<file path="src/rtl/rtc_bus_sched.sv">
// ---------------------------------------------------------------------------
// rtc_bus_sched
//
// Purpose:
//   Arbitrates between a read requester (register-sweep reader) and a write
//   requester (configuration path) for the external RTC's multiplexed
//   address/data bus. It runs each grant as one fixed-timing bus transaction:
//   ADDR -> GAP -> DATA -> RECOV, each PH_CYC clocks long. It also returns a
//   one-cycle ack and, for reads, the captured data byte.
//
// Ports:
//   i_clk       system clock, rising edge
//   i_reset     synchronous active-high reset
//   i_rd_req    read request (level, held until o_rd_ack)
//   i_rd_addr   read address, captured at grant
//   o_rd_ack    one-cycle pulse, read complete
//   o_rd_data   last byte read, valid from o_rd_ack until the next read ack
//   i_wr_req    write request (level, held until o_wr_ack)
//   i_wr_addr   write address, captured at grant
//   i_wr_data   write data, captured at grant
//   o_wr_ack    one-cycle pulse, write complete
//   o_busy      high whenever the scheduler is not idle
//   o_ad_out    value driven onto the AD bus
//   o_ad_oe     AD bus output enable
//   i_ad_in     AD bus input value
//   o_cs_n      RTC chip select, active-low
//   o_rd_n      RTC read strobe, active-low
//   o_wr_n      RTC write strobe, active-low
//   o_ad_sel    RTC A/D select: 0 = address phase, 1 = data phase
//
// All outputs are registered. Each output register loads the value that
// belongs to the state being entered, so the bus pins change on the same
// edge as the state register.
// ---------------------------------------------------------------------------
module rtc_bus_sched #(
    parameter int unsigned PH_CYC = 4,   // clocks per bus phase, 2..15
    parameter int unsigned ADDR_W = 8,
    parameter int unsigned DATA_W = 8    // equals ADDR_W (multiplexed bus)
) (
    input  logic              i_clk,
    input  logic              i_reset,
    input  logic              i_rd_req,
    input  logic [ADDR_W-1:0] i_rd_addr,
    output logic              o_rd_ack,
    output logic [DATA_W-1:0] o_rd_data,
    input  logic              i_wr_req,
    input  logic [ADDR_W-1:0] i_wr_addr,
    input  logic [DATA_W-1:0] i_wr_data,
    output logic              o_wr_ack,
    output logic              o_busy,
    output logic [DATA_W-1:0] o_ad_out,
    output logic              o_ad_oe,
    input  logic [DATA_W-1:0] i_ad_in,
    output logic              o_cs_n,
    output logic              o_rd_n,
    output logic              o_wr_n,
    output logic              o_ad_sel
);

    typedef enum logic [2:0] {
        ST_IDLE  = 3'd0,
        ST_ADDR  = 3'd1,
        ST_GAP   = 3'd2,
        ST_DATA  = 3'd3,
        ST_RECOV = 3'd4
    } state_t;

    localparam logic       OP_READ  = 1'b0;
    localparam logic       OP_WRITE = 1'b1;
    localparam logic [3:0] PH_LAST  = 4'(PH_CYC - 1);

    state_t              r_state;
    logic [3:0]          r_cnt;
    logic                r_op;
    logic [ADDR_W-1:0]   r_addr;
    logic [DATA_W-1:0]   r_data;
    logic                r_last_grant;

    state_t              w_nxt_state;
    logic                w_ph_last;
    logic                w_gnt_rd;
    logic                w_gnt_wr;
    logic                w_grant;
    logic                w_op_nxt;
    logic [ADDR_W-1:0]   w_addr_nxt;
    logic [DATA_W-1:0]   w_data_nxt;
    logic                w_cs_n;
    logic                w_rd_n;
    logic                w_wr_n;
    logic                w_ad_sel;
    logic                w_ad_oe;
    logic [DATA_W-1:0]   w_ad_out;
    logic                w_rd_ack;
    logic                w_wr_ack;
    logic                w_rd_cap;
    logic                w_busy;

    // Arbitration, next-state and next-output decode.
    always_comb begin
        w_nxt_state = r_state;
        w_ph_last   = (r_cnt == PH_LAST);

        // With both requests pending, the side not served last time wins.
        w_gnt_rd = i_rd_req & (~i_wr_req | (r_last_grant == OP_WRITE));
        w_gnt_wr = i_wr_req & (~i_rd_req | (r_last_grant == OP_READ));
        w_grant  = (r_state == ST_IDLE) & (w_gnt_rd | w_gnt_wr);

        // At grant, the new request's fields go straight to the output regs.
        if (w_grant) begin
            w_op_nxt   = w_gnt_wr ? OP_WRITE : OP_READ;
            w_addr_nxt = w_gnt_wr ? i_wr_addr : i_rd_addr;
            w_data_nxt = w_gnt_wr ? i_wr_data : r_data;
        end else begin
            w_op_nxt   = r_op;
            w_addr_nxt = r_addr;
            w_data_nxt = r_data;
        end

        case (r_state)
            ST_IDLE: begin
                if (w_grant) begin
                    w_nxt_state = ST_ADDR;
                end else begin
                    w_nxt_state = ST_IDLE;
                end
            end
            ST_ADDR: begin
                if (w_ph_last) begin
                    w_nxt_state = ST_GAP;
                end else begin
                    w_nxt_state = ST_ADDR;
                end
            end
            ST_GAP: begin
                if (w_ph_last) begin
                    w_nxt_state = ST_DATA;
                end else begin
                    w_nxt_state = ST_GAP;
                end
            end
            ST_DATA: begin
                if (w_ph_last) begin
                    w_nxt_state = ST_RECOV;
                end else begin
                    w_nxt_state = ST_DATA;
                end
            end
            ST_RECOV: begin
                if (w_ph_last) begin
                    w_nxt_state = ST_IDLE;
                end else begin
                    w_nxt_state = ST_RECOV;
                end
            end
            default: begin
                w_nxt_state = ST_IDLE;
            end
        endcase

        // Bus pin values for the state being entered.
        w_cs_n   = 1'b1;
        w_rd_n   = 1'b1;
        w_wr_n   = 1'b1;
        w_ad_sel = 1'b0;
        w_ad_oe  = 1'b0;
        w_ad_out = '0;
        case (w_nxt_state)
            ST_ADDR: begin
                // The address is latched by the RTC on the write strobe.
                w_cs_n   = 1'b0;
                w_wr_n   = 1'b0;
                w_ad_oe  = 1'b1;
                w_ad_out = w_addr_nxt;
            end
            ST_DATA: begin
                w_cs_n   = 1'b0;
                w_ad_sel = 1'b1;
                if (w_op_nxt == OP_WRITE) begin
                    w_wr_n   = 1'b0;
                    w_ad_oe  = 1'b1;
                    w_ad_out = w_data_nxt;
                end else begin
                    // The RTC drives the bus, so output enable stays off.
                    w_rd_n   = 1'b0;
                end
            end
            default: begin
                w_cs_n = 1'b1;
            end
        endcase

        // Completion: the last DATA cycle produces the ack of the first
        // RECOV cycle and the ad_in sample for reads.
        w_rd_cap = (r_state == ST_DATA) & w_ph_last & (r_op == OP_READ);
        w_rd_ack = w_rd_cap;
        w_wr_ack = (r_state == ST_DATA) & w_ph_last & (r_op == OP_WRITE);
        w_busy   = (w_nxt_state != ST_IDLE);
    end

    // State register, phase counter and captured request.
    always_ff @(posedge i_clk) begin
        if (i_reset) begin
            r_state      <= ST_IDLE;
            r_cnt        <= 4'd0;
            r_op         <= OP_READ;
            r_addr       <= '0;
            r_data       <= '0;
            r_last_grant <= OP_READ;
        end else begin
            r_state <= w_nxt_state;
            if (w_nxt_state != r_state) begin
                r_cnt <= 4'd0;
            end else if (r_state != ST_IDLE) begin
                r_cnt <= r_cnt + 4'd1;
            end else begin
                r_cnt <= 4'd0;
            end
            r_op   <= w_op_nxt;
            r_addr <= w_addr_nxt;
            r_data <= w_data_nxt;
            if (w_grant) begin
                r_last_grant <= w_op_nxt;
            end else begin
                r_last_grant <= r_last_grant;
            end
        end
    end

    // Registered bus pins, acks, busy and read data.
    always_ff @(posedge i_clk) begin
        if (i_reset) begin
            o_cs_n    <= 1'b1;
            o_rd_n    <= 1'b1;
            o_wr_n    <= 1'b1;
            o_ad_sel  <= 1'b0;
            o_ad_oe   <= 1'b0;
            o_ad_out  <= '0;
            o_rd_ack  <= 1'b0;
            o_wr_ack  <= 1'b0;
            o_busy    <= 1'b0;
            o_rd_data <= '0;
        end else begin
            o_cs_n   <= w_cs_n;
            o_rd_n   <= w_rd_n;
            o_wr_n   <= w_wr_n;
            o_ad_sel <= w_ad_sel;
            o_ad_oe  <= w_ad_oe;
            o_ad_out <= w_ad_out;
            o_rd_ack <= w_rd_ack;
            o_wr_ack <= w_wr_ack;
            o_busy   <= w_busy;
            if (w_rd_cap) begin
                o_rd_data <= i_ad_in;
            end else begin
                o_rd_data <= o_rd_data;
            end
        end
    end

endmodule
</file>
<file path="config.mk">
export PLATFORM = ihp-sg13g2
export DESIGN_NAME = rtc_bus_sched
export DESIGN_NICKNAME = d
export VERILOG_FILES = /design/src/rtl/rtc_bus_sched.sv
export SDC_FILE = /design/constraint.sdc
export NUM_CORES = 1
export LEC_CHECK = 0
export BUFFER_PORTS_ARGS = -buffer_cell sg13g2_buf_2
export CAP_MARGIN = 15
export CORE_ASPECT_RATIO = 1.4
export CORE_MARGIN = 18
export CORE_UTILIZATION = 53
export DETAILED_ROUTE_END_ITERATION = 10
export GPL_TIMING_DRIVEN = 1
export PLACE_DENSITY = 0.81
export RECOVER_POWER = 50
export SETUP_SLACK_MARGIN = 0.2
export SYNTH_ARGS = -nofsm -noshare
export SYNTH_HDL_FRONTEND = slang
export SYNTH_SLANG_ARGS = --single-unit
export TNS_END_PERCENT = 10
</file>
<file path="constraint.sdc">
create_clock -name i_clk -period 1.4 [get_ports i_clk]
set_clock_uncertainty 0.05 [all_clocks]
set_input_delay 0.21 -clock i_clk [delete_from_list [all_inputs] [get_ports i_clk]]
set_output_delay 0.21 -clock i_clk [all_outputs]
set_load 0.05 [all_outputs]
</file>
; ---- After elaboration in Yosys (flattened, before gate mapping)
; Cells that the tools add are included.
[totals]
ram_bits = 0
mem_count = 0
input_bits = 36
romBits = 0
reg_bits = 49
wordCells = 66
out_inout_bits = 24
latch_bits = 0
[classes]
bitwise_logic = 15
multipliers = 0
n_reduce_logical = 6
muxes = 20
shifts = 0
n_div = 0
add_sub_neg = 1
magnitude_cmp = 0
eq_ne = 8
[ops]
columns = op, n
row1 = $mux 8, 5
row2 = $pmux 8 s2, 1
row3 = $pmux 3 s5, 1
row4 = $eq 3x2->1 const B, 3
row5 = $mux 1, 8
row6 = $and 1x1->1, 6
row7 = $eq 3x1->1 const B, 2
row8 = $mux 3, 2
row9 = $not 1->1, 6
row10 = $reduce_bool 3->1, 2
row11 = $add 4x1->4 const B, 1
row12 = $eq 4x2->1 const B, 1
row13 = $pmux 1 s2, 2
row14 = $reduce_or 2->1, 2
row15 = $eq 3x3->1 const B, 1
row16 = $logic_not 3->1, 1
row17 = $ne 3x3->1, 1
row18 = $or 1x1->1, 3
row19 = $reduce_or 3->1, 1
row20 = $mux 2, 1

; ---- Logic depth before layout (Yosys ltp)
; Gate-level depths: netlist of run 1.
[depth]
depth_word = 10
depth_mapped = 7
depth_no_buf = 5

; ---- Worst setup path after synthesis of run 1
; No wires, ideal clock.
[synth_timing]
path_type = reg-to-reg
start = register r_cnt[0]
end = register o_rd_data[0]
arrival_time_ns = 0.893
setup_ns = 0.121
stages_incl_launch_ff = 7
synth_period_minus_slack_ns = 1.064
required_time_ns = 1.229
slack_ns = 0.336
path_buffers = 1
cell_sequence = dfrbpq_1 and2_2 buf_8 nand4_1 nand2b_2 nand2_1 a21oi_2
[synth_between]
elab_chain_len = 3
[synth_lines]
columns = element, line_no
row1 = "start, declared", 73  ; logic [3:0] r_cnt;
row2 = "start signal, assigned", 214  ; r_cnt <= r_cnt + 4'd1;
row3 = $eq 4x2->1, 101  ; w_ph_last = (r_cnt == PH_LAST);
row4 = $and 1x1->1 (2 in series), 194  ; w_rd_cap = (r_state == ST_DATA) & w_ph_last & (r_op == OP_READ);
row5 = "end signal, assigned", 253  ; o_rd_data <= i_ad_in;
row6 = "end signal, assigned", 255  ; o_rd_data <= o_rd_data;
row7 = "end, declared", 45  ; output logic [DATA_W-1:0] o_rd_data,
; Every way passes these cells.
; A chain may end at the register's enable or synchronous reset.

; ---- Final worst setup path of run 1
[layout_timing]
start = register r_cnt[2]
end = register o_ad_oe
[layout_between]
elab_chain_len = 5
word_cells_on_any_way = 9
cone_classes = eq/ne (3) / mux (6)
[layout_lines]
columns = element, line_no
row1 = $eq 4x2->1 *, 101
row2 = "$mux 3, or another cell as far along", 142  ; if (w_ph_last) begin
row3 = $pmux 3 s5 *, 119  ; case (r_state)
row4 = $eq 3x2->1 / $eq 3x1->1 (equally long branches), 167  ; case (w_nxt_state)
row5 = $pmux 1 s2 *, 167
row6 = "end signal, assigned", 247  ; o_ad_oe <= w_ad_oe;
row7 = "end, declared", 52  ; output logic o_ad_oe,
; Every way passes the cells marked *; elsewhere a longest branch is shown, timed or not.

==> impl_metrics.json, run 1 <==
{
  "num_vias": 1898,
  "min_period_ns": 1.18,
  "ir_drop_uv": 5060,
  "hold_buffers": 0,
  "p_leak_nw": 167,
  "cts.sinks": 49,
  "numCtsBuffers": 9,
  "drt-total-wl_mm": 7.32,
  "hold_slack_ns": 0.0954,
  "rows": 27,
  "antenna_found_initial": 0,
  "portBuffers": 59,
  "area_delta_synth_final_pct": 28.3,
  "layout-drive-gt1-share": 0.171,
  "die_h_um": 140,
  "grt_pass1_wl_mm": 11.4,
  "fill_cells": 387,
  "synth_area_sq_mm": 0.00408,
  "synth.distinct_cells": 32,
  "n_tap_cell": 0,
  "grt_max_degree": 9,
  "ios": 60,
  "syn_avg_cell_area_sq_um": 18.1,
  "yosys.area.top_type": "dfrbpq_1",
  "finalHoldViolations": 0,
  "max-cap-violations": 0,
  "die_w_um": 110,
  "syn_inst": 225,
  "synth.area.top_cells": "dfrbpq_1 (59%), nand3_1 (6.0%), nand2_1 (5.5%)",
  "fanout_violations": 0,
  "max_slew_margin": 0.908,
  "startpoint": "r_cnt[2]",
  "initial_utilization": 0.541,
  "cts_buffer_depth": 2,
  "drtPass1Iterations": 4,
  "gp_congestion": 0.550,
  "synth.ff_latch_count": 49,
  "cp_data_required_time_ns": 1.47,
  "clk_transition_reported_paths_ns": 0.05,
  "grt_pass1_vias": 1867,
  "hp-class": "input port to flop",
  "drtIter0Drc": 119,
  "multi_input_area_sq_mm": 0.00153,
  "via_per_inst": 5.16,
  "wl_per_cell_um": 19.9,
  "status": "complete, no violations",
  "clk_latency_ns": 0.23,
  "slew_violations": 0,
  "regArea_sq_mm": 0.00240,
  "synth_top_cell_area_share": 0.588,
  "min_period_over_period": 0.841,
  "route.detailed.drc": 0,
  "yosysMostFrequentCell": "dfrbpq_1",
  "ys.flop_type": "dfrbpq_1",
  "dieArea_sq_mm": 0.0154,
  "ys.warnings.count": 1,
  "ant_nets": 0,
  "startpoint_type": "flop",
  "crit_path_max_fanout": 4,
  "grt_usage": 0.0675,
  "hold_start": "i_ad_in[4]",
  "synthTopCellsByCount": "dfrbpq_1 (49), nand2_1 (31), nand3_1 (27)",
  "tightest_slew_ns": 0.230,
  "core_area_sq_mm": 0.00754,
  "setup_tns_ns": 0,
  "rsz0062_at_grt": "true",
  "h-tree-depth": 3,
  "worst_setup_path_end_kind": "flop",
  "finalSetupViolCount": 0,
  "r2r-start": "r_cnt[2]",
  "diodes": 0,
  "hpwl_mm": 5.68,
  "max_freq_ghz": 0.850,
  "clock-root-buffer": "buf_4",
  "crit_arrival_ns": 1.24,
  "layout.nets": 399,
  "yosysSeqAreaShare": 0.588,
  "power.density_mw_per_mm2": 548,
  "cts_tree": "built",
  "critPathKind": "flop to flop",
  "grt_overflow_total": 0
}
[cell families after synthesis]
kind of cell | after synthesis | synth area share
AO/OA/AOI/OAI | 34 | 0.0783
XOR/XNOR | 4 | 0.0142
buffers and inverters | 18 | 0.0351
flip-flops | 49 | 0.588
multiplexers | 8 | 0.0356
other | 1 | 0.00178
AND/OR/NAND/NOR | 111 | 0.247
[repair_timing]
item                                    CTS  global route
setup buffers                             1            13
endpoints found under the setup margin   14            34
gates resized for setup                   2            11
pin swaps                                 0             7
[power breakdown]
part | internal [mW] | switching [mW]
registers | 1.98 | 0.0162
logic | 0.128 | 0.190
clock network | 0.252 | 0.304
total | 2.36 | 0.510
[placed cells by master, fill, tap and decap left out]
master,Yosys,layout
tiehi,1,49
dfrbpq_1,49,47
buf_1,6,46
buf_2,2,41
nand2_1,31,31
nand3_1,27,27
a21oi_1,19,19
inv_1,8,15
o21ai_1,13,13
and2_1,10,11
buf_4,1,11
nor2_1,9,9
nand2b_1,9,9
mux2_1,8,8
and3_1,8,8
nor2b_2,2,2
nor2_2,2,2
nand4_1,2,2
or2_1,2,2
xor2_1,2,2
a21oi_2,2,2
xnor2_1,2,2
dfrbpq_2,0,2
nor3_2,1,1
nand2_2,1,1
nand2b_2,1,1
nor2b_1,1,1
or4_1,1,1
nor3_1,1,1
or3_1,1,1
nand3b_1,1,1
[per-layer routing]
layer,wire length [um],up-vias,GRT usage,share of wire
Metal2,3960,811,0.178,0.54
Metal3,3070,54,0.102,0.42
Metal1,-,1033,-,-
Metal5,0,-,0,0
Metal4,286,0,0,0.039
[critical path: stages, from the launching register on]
cell and delay (ns):
dfrbpq_1 0.22, or2_1 0.13, o21ai_1 0.16, buf_1 0.14, a21oi_2 0.11, buf_1 0.09
o21ai_1 0.12, inv_1 0.05
[through the flow]
step	area, sq um	worst slack [ns]	total power [mW]	utilization	instances
floorplan	4430	0.336	2.22	-	273
global placement	4980	0.163	2.32	0.660	338
detailed placement	4980	0.161	2.32	0.660	338
CTS	5160	0.171	2.88	0.684	355
global route	5230	0.116	2.98	0.694	368
finish	5230	0.223	2.87	0.694	368
[final timing paths]
kind | end | slack [ns] | depth (start not counted)
worst max register to register | o_ad_oe | 0.22 | 7
worst min register to register | o_rd_data[2] | 0.25 | 2
worst max-delay path | o_ad_oe | 0.22 | 7
worst min-delay path | o_rd_data[4] | 0.1 | 3
[final cells by class]
type,instances,share of cell area
repair buffers,89,0.140
tie cells,49,0.0679
inverters,8,0.00832
clock inverters,7,0.00728
multi-input cells,157,0.292
clock buffers,9,0.0250
flip-flops and latches,49,0.459
[flip-flops by register name, summed over array words and instances (netlist names), 3 cells and up]
register   cells
r_data         8
r_addr         8
o_ad_out       8
r_state        3
o_rd_data      8
r_cnt          4
No activity file was read; power rests on OpenSTA's default activity.
==> run 2: changes to the inputs <==
clock period = 1.2 ns   (was 1.4 ns; I/O delays follow)
==> run 2 against run 1 <==
  * Clock-buffer cell count stayed put
  * Via count up 4.6%
  * Clock power up 18%
  * Power rose by 18%
  * Global-route usage up 0.79 points
  * Flip-flop and latch count stayed put
  * Routed wire length increased by 12%
  * Sequential share of layout area fell by 2.4 points
  * Worst setup slack got worse by 0.17 ns
  * Non-clock buffer count grew 16
  * Cell area up 6.0%
  * Largest cell class unchanged
==> impl_metrics.json, run 2 (synthesis results as in run 1) <==
{
  "status": "complete, no violations",
  "path_buf_inv": 1,
  "die_w_um": 110,
  "wl_metal4_um": 501,
  "cp_top_family": "compound AO/OA/AOI/OAI gates",
  "dieArea_sq_mm": 0.0154,
  "preCtsSetupSlack_ns": -0.00694,
  "worst-path-stages": 6,
  "timing.final.ws_setup_ns": 0.0556,
  "max_stage_delay_ns": 0.20,
  "numCtsBuffers": 9,
  "cts_buffer_depth": 2,
  "core_area_sq_mm": 0.00754,
  "cp_data_required_time_ns": 1.27,
  "layout-drive-gt1-share": 0.263,
  "crit_path_max_fanout": 7,
  "max_slew_margin": 0.903,
  "cts.sinks": 49,
  "finalSetupViolCount": 0,
  "h-tree-depth": 3,
  "p_leak_nw": 157,
  "clk_transition_reported_paths_ns": 0.05,
  "dpl_cell_area_sq_mm": 0.00500,
  "grt_pass1_wl_mm": 12.7,
  "post-route-util": 0.735,
  "fanout_violations": 0,
  "hpwl_mm": 5.95,
  "area_delta_synth_final_pct": 35.9,
  "instances_no_fill": 384,
  "drt-total-wl_mm": 8.18,
  "min_period_over_period": 0.954,
  "grt_usage": 0.0754,
  "n_tap_cell": 0,
  "antenna_found_initial": 0,
  "drt-metal2-wl_mm": 4.50,
  "min_period_ns": 1.14,
  "route.detailed.drc": 0,
  "reg2reg_depth": 6,
  "finalHoldViolations": 0,
  "worst_setup_path_end_kind": "flop",
  "initial_utilization": 0.541,
  "clk_latency_ns": 0.23,
  "final_cell_mix": "buf_1 (54), tiehi (49), buf_2 (43), dfrbpq_1 (42), nand3_1 (27)",
  "clock-root-buffer": "buf_4",
  "grt_max_degree": 9,
  "layout.nets": 415,
  "crit_arrival_ns": 1.21,
  "hold_depth": 3,
  "dp.cells": 339,
  "grt_pass1_vias": 1957,
  "slew_violations": 0,
  "ir_drop_uv": 5500,
  "tightest_slew_ns": 0.242,
  "wl_metal3_mm": 3.18,
  "diodes": 0,
  "fill_cells": 347,
  "path_cells": "or2_1 > o21ai_1 > a21oi_1 > o21ai_1 > buf_4 > a21oi_1",
  "cts_tree": "built",
  "num_vias": 1986,
  "die_h_um": 140,
  "final_common_cell": "buf_1",
  "max-cap-violations": 0,
  "hp-class": "input port to flop",
  "slowest_stage": "dfrbpq_2",
  "critPathKind": "flop to flop",
  "via_per_inst": 5.17,
  "startpoint_type": "flop",
  "drtIter0Drc": 189,
  "drtPass1Iterations": 4,
  "design_area_sq_mm": 0.00555,
  "power.density_mw_per_mm2": 609,
  "portBuffers": 59,
  "max_freq_ghz": 0.874,
  "grt_overflow_total": 0,
  "rows": 27,
  "hold_buffers": 0,
  "ios": 60,
  "ant_nets": 0,
  "rsz0062_at_grt": "true",
  "gp_congestion": 0.548,
  "wl_per_cell_um": 21.3
}
## run 2: worst paths after layout
check | from | end | slack (ns)
max | r_cnt[2] | o_ad_out[5] | 0.06
min | i_ad_in[2] | o_rd_data[2] | 0.07
max reg2reg | r_cnt[2] | o_ad_out[5] | 0.06
min reg2reg | o_rd_data[7] | o_rd_data[7] | 0.26
## run 2: routing by layer
layer	vias to the layer above	part of all wire	global-route usage
Metal4	2	0.061	0.00818
Metal5	-	0	0
Metal2	847	0.55	0.208
Metal3	75	0.39	0.101
Metal1	1062	-	-
## run 2: timing repair
item / CTS / global route
setup buffers: 27 / 2
resized for setup: 13 / 32
hold endpoints to repair: 0 / 0
pin swaps: 11 / 33
endpoints found under the setup margin: 41 / 43
## run 2: stage by stage
step	TNS [ns]	total power [mW]	hold slack, ns
global placement	-0.0194	2.71	0.211
CTS	0	3.38	0.0659
global route	-0.251	3.49	0.0543
floorplan	0	2.59	0.180
detailed placement	-0.0137	2.71	0.222
finish	0	3.38	0.0674
## run 2: tightest hold or removal path, stage by stage
cell and delay, ns:
buf_2 0.06, nand2_2 0.03, a21oi_2 0.04
## run 2: area by class of cell
cell class                      instances  area [sq um]  area share
Tie cell                               49           356      0.0641
Clock inverter                          7          38.1     0.00687
Inverter                                8          43.5     0.00785
Multi-Input combinational cell        157          1630       0.294
Clock buffer                            9           131      0.0236
Timing Repair Buffer                  105           934       0.168
Sequential cell                        49          2410       0.435
## run 2: power by group
part | internal (mW) | switching, mW
clock | 0.294 | 0.364
combinational | 0.166 | 0.229
sequential | 2.31 | 0.0181
total | 2.77 | 0.611
